==> src/rtl/pipe_adder.sv <==
// Chunked ripple-pipelined adder/subtractor with valid/ready handshake.
// Each stage adds one CHUNK-wide slice of the operands plus the carry
// produced by the previous stage, so the long carry chain is broken into
// STAGES short ones. The whole pipeline advances together and freezes as
// one unit while the output beat is held by downstream backpressure.
module pipe_adder #(
    parameter int WIDTH = 16,
    parameter int CHUNK = 4
) (
    input  logic             clk,
    input  logic             rst,
    input  logic             in_valid,
    output logic             in_ready,
    input  logic [WIDTH-1:0] a,
    input  logic [WIDTH-1:0] b,
    input  logic             cin,
    input  logic             sub,
    output logic             out_valid,
    input  logic             out_ready,
    output logic [WIDTH-1:0] s,
    output logic             cout,
    output logic             ovf
);

    // WIDTH must be a whole multiple of CHUNK; CHUNK == WIDTH gives a
    // single-stage, latency-1 adder.
    localparam int STAGES = WIDTH / CHUNK;
    localparam int LAST   = STAGES - 1;

    // One slice of the addition, carry returned in the top bit.
    function automatic logic [CHUNK:0] add_chunk(
        input logic [CHUNK-1:0] x,
        input logic [CHUNK-1:0] y,
        input logic             c
    );
        return {1'b0, x} + {1'b0, y} + {{CHUNK{1'b0}}, c};
    endfunction

    // Stage register outputs, one element per stage.
    logic [WIDTH-1:0] a_p     [STAGES];
    logic [WIDTH-1:0] b_p     [STAGES];
    logic [WIDTH-1:0] sum_p   [STAGES];
    logic             carry_p [STAGES];
    logic             vld_p   [STAGES];

    logic [WIDTH-1:0] b_eff;
    logic             c_eff;
    logic             stall;

    // Subtraction is a + ~b + 1; cin only matters in add mode.
    assign b_eff = sub ? ~b : b;
    assign c_eff = sub ? 1'b1 : cin;

    // A held output beat freezes every stage, so nothing can be accepted.
    assign stall    = vld_p[LAST] && !out_ready;
    assign in_ready = !stall;

    assign out_valid = vld_p[LAST];
    assign s         = sum_p[LAST];
    assign cout      = carry_p[LAST];
    // Signed overflow: operands agree in sign but the result does not.
    // The last stage still carries the operand MSBs, and all three terms
    // are registered, so the flag is stable while the beat is held.
    assign ovf = (a_p[LAST][WIDTH-1] == b_p[LAST][WIDTH-1]) &&
                 (sum_p[LAST][WIDTH-1] != a_p[LAST][WIDTH-1]);

    for (genvar k = 0; k < STAGES; k++) begin : g_stage
        logic [WIDTH-1:0] a_in;
        logic [WIDTH-1:0] b_in;
        logic [WIDTH-1:0] sum_in;
        logic             c_in;
        logic             v_in;
        logic [CHUNK:0]   res;
        logic [WIDTH-1:0] sum_next;

        logic [WIDTH-1:0] a_r;
        logic [WIDTH-1:0] b_r;
        logic [WIDTH-1:0] sum_r;
        logic             carry_r;
        logic             vld_r;

        if (k == 0) begin : g_first
            // Stage 0 takes the handshake inputs directly; a bubble
            // (in_valid=0) enters as an invalid stage.
            assign a_in   = a;
            assign b_in   = b_eff;
            assign c_in   = c_eff;
            assign sum_in = '0;
            assign v_in   = in_valid;
        end else begin : g_next
            assign a_in   = a_p[k-1];
            assign b_in   = b_p[k-1];
            assign c_in   = carry_p[k-1];
            assign sum_in = sum_p[k-1];
            assign v_in   = vld_p[k-1];
        end

        assign res = add_chunk(a_in[k*CHUNK +: CHUNK], b_in[k*CHUNK +: CHUNK], c_in);

        // Insert this stage's slice into the partially built sum.
        always_comb begin
            sum_next                    = sum_in;
            sum_next[k*CHUNK +: CHUNK]  = res[CHUNK-1:0];
        end

        // Stage register: cleared by reset, held during stall.
        always_ff @(posedge clk) begin
            if (rst) begin
                vld_r   <= 1'b0;
                a_r     <= '0;
                b_r     <= '0;
                sum_r   <= '0;
                carry_r <= 1'b0;
            end else if (!stall) begin
                vld_r   <= v_in;
                a_r     <= a_in;
                b_r     <= b_in;
                sum_r   <= sum_next;
                carry_r <= res[CHUNK];
            end
        end

        assign a_p[k]     = a_r;
        assign b_p[k]     = b_r;
        assign sum_p[k]   = sum_r;
        assign carry_p[k] = carry_r;
        assign vld_p[k]   = vld_r;
    end

endmodule

==> config.mk <==
export PLATFORM = ihp-sg13g2
export DESIGN_NAME = pipe_adder
export DESIGN_NICKNAME = d
export VERILOG_FILES = /design/src/rtl/pipe_adder.sv
export SDC_FILE = /design/constraint.sdc
export NUM_CORES = 1
export LEC_CHECK = 0
export BUFFER_PORTS_ARGS = -buffer_cell sg13g2_buf_2
export CAP_MARGIN = 10
export CORE_ASPECT_RATIO = 0.6
export CORE_MARGIN = 20
export CORE_UTILIZATION = 50
export DETAILED_ROUTE_END_ITERATION = 6
export PLACE_DENSITY = 0.83
export SYNTH_ARGS = -nofsm -noshare
export SYNTH_HDL_FRONTEND = slang
export SYNTH_SLANG_ARGS = --single-unit
==> constraint.sdc <==
create_clock -name clk -period 1.3 [get_ports clk]
set_clock_uncertainty 0.2 [all_clocks]
set_input_delay 0.065 -clock clk [delete_from_list [all_inputs] [get_ports clk]]
set_output_delay 0.065 -clock clk [all_outputs]
set_load 0.1 [all_outputs]
==> run_results.csv, run 1 <==
group,metric,value,unit
run_status,outcome,"complete, but fails checks",
run_status,violations,"max-fanout violations",
power,internal_power,6.43,mW
detailed_routing,wl_metal4,346,um
min_path,hp-class,"primary input to register",
detailed_routing,topRoutingLayerUsed,"Metal5",
worst_setup_path,crit_type,"primary input to register",
sta,fmax,0.793,GHz
power,clock_power_share,35.9,%
die,fp-row-count,26,
worst_setup_path,crit_required,1.27,ns
sta,tightest_slew,0.229,ns
worst_setup_path,critPathArrivalTime,1.23,ns
power,p_seq_share,56.3,%
synth,synthCells,546,
global_route,grt_pass1_vias,4393,
sta,setup_violations,0,
worst_setup_path,crit_chain,"dlygate4sd3_1, buf_2, nor2b_2, xnor2_1, dlygate4sd3_1, nand2_2, a21oi_1",
power,leakage,396,nW
sta,fin_crit,1.26,ns
cells_and_area,ff_latch_area,0.00481,mm2
synth,avgSynthCellArea,16.1,um2
die,die_h,143,um
cells_and_area,final_layout_size_suffix_gt1_share,14.6,%
global_route,gr-total-overflow,0,
sta,fin_crit_sh,97.0,%
detailed_routing,vias,4218,
cells_and_area,areaGrowthSynthToFinish,33.6,%
die,fp.dieW,211,um
clocking,clk_latency,0.30,ns
detailed_routing,routed_wirelength,17500,um
cells_and_area,final_nets,820,
sta,drv_slew,0,
placed_design,gp_congestion,0.527,
worst_setup_path,crit_family,"buffers and inverters",
cells_and_area,multi_input_area,0.00361,mm2
min_path,hold_path.startpoint,"a[1]",
global_route,track_usage,7.97,%
detailed_routing,wire_per_inst,22.0,um
synth,ys_seq_area_share,54.7,%
clocking,cts_made_buffers,17,
clocking,clock-sinks,98,
synth,yosys.area.top_type,"dfrbpq_1",
cells_and_area,final_cells,794,
sta,hold_violations,0,
cells_and_area,antennaDiodeCount,0,
worst_setup_path,startpoint_type,"primary input",
cells_and_area,fill_cells,770,
detailed_routing,metal3_length,7740,um
synth,synthMuxAreaShare,0,%
die,dieArea,0.0301,mm2
synth,syn-cell-area,0.00877,mm2
worst_setup_path,cp_common_cell,"dlygate4sd3_1",
placed_design,port_buffers,57,
die,start_util,52.4,%
placed_design,dp_hpwl,13200,um
synth,synth.distinct_cells,26,
worst_setup_path,crit_start,"cin",
clocking,cts_max_level,4,
synth,synth-seq-cells,98,
sta,relSlewSlack,90.9,%
power,vdd_ir_drop_max,17900,uV
detailed_routing,drt-initial-drc-count,251,
clocking,path_clk_slew,0.03,ns
power,p_sw_share,17.3,%
worst_setup_path,cp.buffers_inverters,3,
clocking,cts_tree,"built",
clocking,clock_path_buffers,2,
detailed_routing,first_pass_iters,4,
detailed_routing,drc,0,
worst_setup_path,r2r-start,"out_valid$_SDFFE_PP0N_",
clocking,cts-root-buf,"buf_8",
synth,synthesis.yosys.warnings,1,
die,tap_cells,0,
worst_setup_path,cpMaxStageDelayCell,"dlygate4sd3_1",
sta,finalSetupTns,0,ns
power,p_per_area,663,mW/mm2
synth,synth_comb_area_leader,"simple AND/OR/NAND/NOR gates",
worst_setup_path,critPathMaxFanout,4,
die,ioPinCount,58,
synth,synth_top_area_share,54.7,%
job,drv_cap,0,
sta,drv_fanout,1,
synth,yosys.area_share.xor_xnor,6.79,%
worst_setup_path,crit_path_end_kind,"register",
die,coreArea,0.0167,mm2
detailed_routing,ant_nets,0,
global_route,grt_pass1_wl,27600,um
synth,ys_top_cells_by_area,"dfrbpq_1, nand2_1, a21oi_1",
cells_and_area,final_common_cell,"nand2_1",
synth,synth_compound_area_share,12.7,%
placed_design,place_inst,723,
global_route,grt_max_degree,17,
cells_and_area,layout.cells.most_common_list,"nand2_1, tiehi, dfrbpq_1, a21oi_1, buf_2",
power,combPwrFrac,7.8,%
power,p_switching,1.34,mW
worst_setup_path,slowest_delay,0.39,ns
synth,synth-simple-area-share,21.2,%
detailed_routing,metal2_length,9380,um
detailed_routing,vias_per_cell,5.31,
global_route,antenna_found_initial,0,
==> registers in the layout, indices dropped and copies added (netlist names) <==
register         flops
g_stage.b_r         25
s                   16
g_stage.a_r         25
g_stage.sum_r       24
cout                 1
out_valid            1
g_stage.vld_r        3
g_stage.carry_r      3
==> final timing paths <==
path	end	cells after the start	slack [ns]
worst max-delay path	g_stage[0].sum_r[0]$_SDFFE_PP0N_	7	0.04
worst min-delay path	g_stage[0].sum_r[1]$_SDFFE_PP0N_	6	0.03
worst max register to register	g_stage[0].a_r[11]$_SDFFE_PP0N_	6	0.05
worst min register to register	g_stage[2].sum_r[7]$_SDFFE_PP0N_	2	0.09
==> stage by stage <==
step | instance area (um2) | utilization [%] | power (mW) | hold WS, ns | setup WS (ns)
after floorplan | 9490 | - | 4.75 | -0.0246 | -0.144
after global placement | 10200 | 60.9 | 4.89 | 0.0459 | 0.110
after detailed placement | 10200 | 60.9 | 4.92 | 0.0455 | 0.0393
after CTS | 11600 | 69.5 | 7.80 | 0.0125 | 0.00139
after global routing | 11700 | 70.0 | 8.01 | 0.0509 | -0.0000986
final | 11700 | 70.0 | 7.77 | 0.0255 | 0.0390
==> power groups by stage <==
stage / Sequential, mW / Combinational [mW] / Clock (mW)
2_1_floorplan: 4.45 / 0.298 / 0
3_5_place_dp: 4.41 / 0.511 / 0
5_1_grt: 4.39 / 0.662 / 2.95
6_report: 4.38 / 0.603 / 2.79
4_1_cts: 4.38 / 0.584 / 2.84
3_3_place_gp: 4.40 / 0.492 / 0
==> worst reg2reg max path: stages, from the launching register on <==
cell,delay (ns)
dfrbpq_2,0.18
nor2b_2,0.09
inv_2,0.05
buf_2,0.09
nand2_1,0.05
dlygate4sd3_1,0.38
a21oi_1,0.08
==> logic make-up (layout without fill, tap and decap cells) <==
kind of cell    Yosys count  in the layout
compound gates          119            119
xor+xnor                 41             41
simple gates            241            241
flops                    98             98
buf+inv                  46            197
other cells               1             98
==> per-layer routing <==
metal	vias to the layer above	global-route usage (%)
Metal1	2252	-
Metal2	1879	20.4
Metal3	83	12.5
Metal4	4	0
Metal5	-	0
==> cells in the mapped netlist (all sizes together) <==
cell type	n
nand2b	6
tiehi	1
nor2b	6
a221oi	3
inv	9
xnor2	23
and3	3
or2	2
nor2	43
buf	37
a21o	5
nand4	2
nor3	26
nand3b	1
dfrbpq	98
o21ai	23
nand2	151
a21oi	88
xor2	18
nor4	1
==> layout make-up <==
class                           count  area share, %
Inverter                            9          0.434
Clock buffer                       17           6.39
Tie cell                           98           6.07
Clock inverter                     14          0.650
Timing Repair Buffer              157           14.6
Multi-Input combinational cell    401           30.8
Sequential cell                    98           41.0
==> what timing repair did <==
item,in CTS,in global routing
hold endpoints to repair,52,0
hold buffers,36,0
pin swaps,0,9
endpoints found under the setup margin,1,34
setup buffers,2,2
gates resized for setup,2,20
(Power assumes the default switching activity.)
==> run 2, diff against run 1 <==
--- a/config.mk
+++ b/config.mk
@@ -11,6 +11,7 @@
 export CORE_MARGIN = 20
 export CORE_UTILIZATION = 50
 export DETAILED_ROUTE_END_ITERATION = 6
+export GPL_TIMING_DRIVEN = 0
 export PLACE_DENSITY = 0.83
 export SYNTH_ARGS = -nofsm -noshare
 export SYNTH_HDL_FRONTEND = slang
==> run 2 against run 1 <==
Net effect: the run ends with max-fanout violations, negative setup slack unresolved; final cell count rose by 3.4%; non-clock buffer count grew 27; count of clock-buffer cells in the layout is the same; sequential power hardly changed; via count up 8.5%; die area did not move; register-to-register slack worse by 0.08 ns; sequential share of layout area decreased by 1.8 points; total power rose by 1.3%; combinational power up 13%; flip-flop and latch count unchanged; utilization is 3.2 points higher; largest cell class unchanged.
==> run_results.csv, run 2 (synthesized netlist as in run 1, its figures left out) <==
group,metric,value,unit
clocking,cts_max_level,4,
cells_and_area,antennaDiodeCount,0,
detailed_routing,vias_per_cell,5.57,
worst_setup_path,critPathMaxFanout,4,
job,drv_cap,0,
cells_and_area,fill_cells,682,
die,coreArea,0.0167,mm2
global_route,track_usage,9.51,%
detailed_routing,metal2_length,10700,um
global_route,grt_max_degree,17,
worst_setup_path,crit_family,"compound AO/OA/AOI/OAI gates",
sta,setup_violations,2,
worst_setup_path,cpMaxStageDelayCell,"dfrbpq_2",
die,start_util,52.4,%
cells_and_area,largestRegisters,"g_stage.a_r (25), g_stage.b_r (25), g_stage.sum_r (24)",
detailed_routing,routed_wirelength,21900,um
sta,fmax,0.750,GHz
placed_design,pre_cts_ws,-0.425,ns
sta,fin_crit,1.33,ns
cells_and_area,final_cells,821,
sta,tightest_slew,0.248,ns
worst_setup_path,crit_type,"register to register",
clocking,cts_made_buffers,17,
sta,timing.hold.ws,0.0456,ns
placed_design,port_buffers,53,
min_path,hp-class,"primary input to register",
placed_design,gp_congestion,0.521,
clocking,clock-sinks,98,
clocking,path_clk_slew,0.03,ns
detailed_routing,vias,4575,
detailed_routing,ant_nets,0,
run_status,outcome,"complete, but fails checks",
sta,hold_violations,0,
detailed_routing,drc,0,
min_path,hold_path.startpoint,"a[1]",
worst_setup_path,startpoint_type,"register",
clocking,cts-root-buf,"buf_8",
cells_and_area,final_common_cell,"nand2_1",
sta,fin_ws,-0.0329,ns
detailed_routing,wl_metal4,1340,um
detailed_routing,first_pass_iters,4,
worst_setup_path,cp.buffers_inverters,0,
global_route,antenna_found_initial,0,
sta,drv_slew,0,
power,p_per_area,642,mW/mm2
cells_and_area,final_nets,847,
min_path,holdPathEnd,"g_stage[0].sum_r[1]$_SDFFE_PP0N_",
die,die_h,143,um
global_route,gr-total-overflow,0,
sta,drv_fanout,1,
power,vdd_ir_drop_max,7600,uV
global_route,grt_pass1_vias,4573,
power,leakage,385,nW
worst_setup_path,critPathArrivalTime,1.31,ns
worst_setup_path,reg2reg_to,"g_stage[2].sum_r[11]$_SDFFE_PP0N_",
worst_setup_path,r2r-start,"g_stage[1].b_r[8]$_SDFFE_PP0N_",
placed_design,place_inst,730,
worst_setup_path,slowest_delay,0.20,ns
worst_setup_path,crit_required,1.28,ns
sta,fin_crit_sh,103,%
sta,rsz0062_at_grt,"true",
die,tap_cells,0,
detailed_routing,drt-initial-drc-count,367,
die,dieArea,0.0301,mm2
sta,relSlewSlack,90.1,%
global_route,grt_pass1_wl,31700,um
die,ioPinCount,58,
detailed_routing,metal3_length,9790,um
min_path,whs_path_depth,6,
detailed_routing,wire_per_inst,26.6,um
worst_setup_path,crit_chain,"o21ai_1, a21oi_2, o21ai_1, o21ai_1, nor3_1, nor3_2",
clocking,clk_latency,0.30,ns
run_status,violations,"max-fanout violations, negative setup slack",
cells_and_area,areaGrowthSynthToFinish,39.8,%
cells_and_area,final_layout_size_suffix_gt1_share,16.6,%
worst_setup_path,crit_path_end_kind,"register",
worst_setup_path,cp_common_cell,"o21ai_1",
die,fp-row-count,26,
clocking,clock_path_buffers,2,
placed_design,dp_hpwl,15300,um
worst_setup_path,r2r_setup_slack,-0.03,ns
worst_setup_path,reg2reg_depth,6,
die,fp.dieW,211,um
clocking,cts_tree,"built",
cells_and_area,layout.cells.most_common_list,"nand2_1, tiehi, dfrbpq_1, a21oi_1, buf_2",
run 2: cell count changes in the layout (fill, tap and decap cells not counted), moves of 5 or more:
cell | previous run | this run
buf_1 | 39 | 53
buf_8 | 3 | 15
buf_2 | 74 | 69
nor3_1 | 25 | 20
nor3_2 | 1 | 6
run 2: what timing repair did:
action / 4_1_cts / 5_1_grt
hold buffers: 37 / 0
setup buffers: 10 / 14
resized for setup: 41 / 41
setup endpoints to repair: 91 / 78
pin swaps: 6 / 22
endpoints found under the hold margin: 33 / 0
run 2: worst max path at each step:
stage,to,cells after the start,from
2_1_floorplan,ovf,2,s[15]$_SDFFE_PP0N_
3_3_place_gp,g_stage[2].sum_r[8]$_SDFFE_PP0N_,7,out_valid$_SDFFE_PP0N_
3_5_place_dp,g_stage[2].sum_r[8]$_SDFFE_PP0N_,9,out_valid$_SDFFE_PP0N_
4_1_cts,in_ready,7,out_valid$_SDFFE_PP0N_
5_1_grt,g_stage[2].sum_r[11]$_SDFFE_PP0N_,6,g_stage[1].b_r[8]$_SDFFE_PP0N_
6_report,g_stage[2].sum_r[11]$_SDFFE_PP0N_,6,g_stage[1].b_r[8]$_SDFFE_PP0N_
run 2: cell type report:
cell class	count	area, um2	area share (%)
flip-flops and latches	98	4810	39.3
multi-input cells	401	3650	29.8
repair buffers	147	1750	14.3
clock buffers	17	749	6.11
tie cells	98	711	5.80
plain buffers	37	439	3.58
clock inverters	14	76.2	0.622
inverters	9	61.7	0.503
run 2: power by group:
group	switching (mW)	internal, mW
Combinational	0.398	0.283
Sequential	0.0834	4.30
Clock	0.935	1.87
Total	1.42	6.46
run 2: through the flow:
stage          instance area (um2)  total power, mW  setup TNS (ns)  utilization [%]
2_1_floorplan                 9490             4.75          -0.144                -
3_3_place_gp                  9970             4.89         -0.0131             59.5
3_5_place_dp                 10200             4.94          -18.44             61.0
4_1_cts                      12000             7.83         -0.0273             71.6
5_1_grt                      12300             8.06          -0.353             73.2
6_report                     12300             7.87         -0.0382             73.2
run 2: metal layers:
layer	up-vias	GRT usage [%]	part of all wire [%]
Metal5	-	0	0.30
Metal4	3	0.612	6.1
Metal3	193	15.5	45
Metal2	2061	23.0	49
Metal1	2318	-	-
run 2: tightest hold or removal path, delay by kind of cell:
| family | cells | cell delay, ns |
|---|---|---|
| compound gates | 1 | 0.06 |
| simple gates | 3 | 0.22 |
| buf+inv | 1 | 0.09 |
| xor+xnor | 1 | 0.08 |
==> run 3, diff against run 2 <==
==> constraint.sdc (replaced) <==
create_clock -name clk -period 1.3 [get_ports clk]
set_clock_uncertainty 0.2 [all_clocks]
set_input_delay 0.13 -clock clk [delete_from_list [all_inputs] [get_ports clk]]
set_output_delay 0.13 -clock clk [all_outputs]
set_load 0.1 [all_outputs]
==> run 3 against run 2 <==
Net effect: the flow still finishes with violations (max-fanout violations, negative setup slack); maximum frequency up 0.14%; hold slack worse by 0.0069 ns; clock power about the same; critical path type unchanged; critical path depth up 1; combinational power down 2%; flip-flop and latch count unchanged; global-route usage down 0.13 points; cell area down 0.18%; highest routed layer unchanged.
==> run_results.csv, run 3 (synthesized netlist as in run 1, its figures left out) <==
group,metric,value,unit
run_status,outcome,"complete, but fails checks",
run_status,violations,"max-fanout violations, negative setup slack",
detailed_routing,metal3_length,9840,um
placed_design,port_buffers,53,
die,coreArea,0.0167,mm2
detailed_routing,vias_per_cell,5.56,
cells_and_area,largestRegisters,"g_stage.a_r (25), g_stage.b_r (25), g_stage.sum_r (24)",
sta,fmax,0.751,GHz
worst_setup_path,reg2reg_depth,7,
cells_and_area,final_layout_size_suffix_gt1_share,19.3,%
sta,setup_violations,2,
die,fp.dieW,211,um
cells_and_area,final_common_cell,"nand2_1",
min_path,whs_path_depth,6,
clocking,clk_latency,0.30,ns
clocking,cts-root-buf,"buf_8",
global_route,gr-total-overflow,0,
worst_setup_path,crit_path_end_kind,"register",
detailed_routing,wl_metal4,1030,um
global_route,track_usage,9.37,%
detailed_routing,routed_wirelength,21400,um
cells_and_area,layout.cells.most_common_list,"nand2_1, tiehi, dfrbpq_1, a21oi_1, buf_2",
placed_design,dp_hpwl,15300,um
worst_setup_path,startpoint_type,"register",
cells_and_area,final_nets,841,
detailed_routing,metal2_length,10500,um
clocking,path_clk_slew,0.03,ns
sta,fin_crit,1.33,ns
sta,hold_violations,0,
global_route,grt_max_degree,17,
placed_design,pre_cts_ws,-0.425,ns
cells_and_area,areaGrowthSynthToFinish,39.5,%
min_path,hp-class,"primary input to register",
detailed_routing,drt-initial-drc-count,335,
sta,fin_ws,-0.0310,ns
power,leakage,386,nW
clocking,cts_made_buffers,17,
power,vdd_ir_drop_max,11200,uV
global_route,grt_pass1_wl,31400,um
sta,drv_fanout,1,
worst_setup_path,critPathMaxFanout,4,
clocking,cts_max_level,4,
clocking,clock_path_buffers,2,
die,dieArea,0.0301,mm2
die,die_h,143,um
die,start_util,52.4,%
global_route,antenna_found_initial,0,
detailed_routing,wire_per_inst,26.3,um
detailed_routing,first_pass_iters,4,
cells_and_area,fin_area,0.0122,mm2
sta,rsz0062_at_grt,"true",
sta,finalSetupTns,-0.0469,ns
worst_setup_path,r2r_setup_slack,-0.03,ns
global_route,grt_pass1_vias,4537,
power,p_per_area,642,mW/mm2
cells_and_area,antennaDiodeCount,0,
die,ioPinCount,58,
clocking,cts_tree,"built",
clocking,clock-sinks,98,
sta,tightest_slew,0.241,ns
sta,fin_crit_sh,102,%
cells_and_area,fill_cells,687,
placed_design,placed_area,0.0102,mm2
worst_setup_path,crit_type,"register to register",
worst_setup_path,crit_required,1.27,ns
detailed_routing,vias,4530,
die,tap_cells,0,
die,fp-row-count,26,
worst_setup_path,critPathArrivalTime,1.30,ns
sta,relSlewSlack,90.4,%
placed_design,gp_congestion,0.521,
sta,drv_slew,0,
detailed_routing,ant_nets,0,
detailed_routing,drc,0,
job,drv_cap,0,
-- run 3: cell types whose count changed in the layout (fill, tap and decap cells not counted), moves of 4 or more --
cell and change:
buf_1 -8, buf_2 +8, a21oi_2 +4, nand2_1 -4
a21oi_1 -4, nand2_2 +4, dlygate4sd3_1 -4
-- run 3: area by class of cell --
type                       instances  area [um2]  share of cell area (%)
clock buffer                      17         749                    6.12
multi-input combinational        401        3710                    30.3
inverter                           9        61.7                   0.504
timing repair buffer             142        1660                    13.6
clock inverter                    14        76.2                   0.623
tie                               98         711                    5.81
sequential                        98        4820                    39.4
buffer                            36         448                    3.66
-- run 3: metal layers --
layer   share of wire (%)  global-route usage (%)  up-vias
Metal4                4.8                  0.0917        3
Metal5               0.10                       0        -
Metal3                 46                    15.5      156
Metal1                  -                       -     2299
Metal2                 49                    22.8     2072
-- run 3: final timing paths --
| path | start | to |
|---|---|---|
| setup / recovery | g_stage[1].b_r[8]$_SDFFE_PP0N_ | g_stage[2].carry_r$_SDFFE_PP0N_ |
| hold / removal | a[0] | g_stage[0].sum_r[1]$_SDFFE_PP0N_ |
| setup reg to reg | g_stage[1].b_r[8]$_SDFFE_PP0N_ | g_stage[2].carry_r$_SDFFE_PP0N_ |
| hold reg to reg | s[7]$_SDFFE_PP0N_ | s[7]$_SDFFE_PP0N_ |
-- run 3: through the flow --
| step | cells | power, mW | hold slack [ns] | util, % |
|---|---|---|---|---|
| CTS | 800 | 7.82 | 0.00656 | 71.0 |
| global route | 815 | 8.05 | 0.0649 | 73.1 |
| floorplan | 643 | 4.75 | 0.0404 | - |
| global placement | 696 | 4.89 | 0.0824 | 59.5 |
| detailed placement | 730 | 4.94 | 0.0844 | 61.0 |
| finish | 815 | 7.86 | 0.0387 | 73.1 |
-- run 3: critical path, cell delays in order, from the launching register on --
cell and delay (ns):
dfrbpq_2 0.20, o21ai_1 0.16, a21oi_2 0.11, o21ai_1 0.12, o21ai_1 0.14, buf_1 0.10, o21ai_1 0.06, a21oi_1 0.10
-- run 3: where the power goes --
part | total (mW) | internal, mW | switching [mW]
Combinational | 0.664 | 0.274 | 0.391
Sequential | 4.38 | 4.30 | 0.0843
Clock | 2.81 | 1.87 | 0.933
-- run 3: repair_timing --
item / in CTS / in global routing
hold buffers: 31 / 0
setup buffers: 9 / 16
setup endpoints to repair: 91 / 90
pin swaps: 6 / 21
hold endpoints to repair: 31 / 0
gates resized for setup: 49 / 54
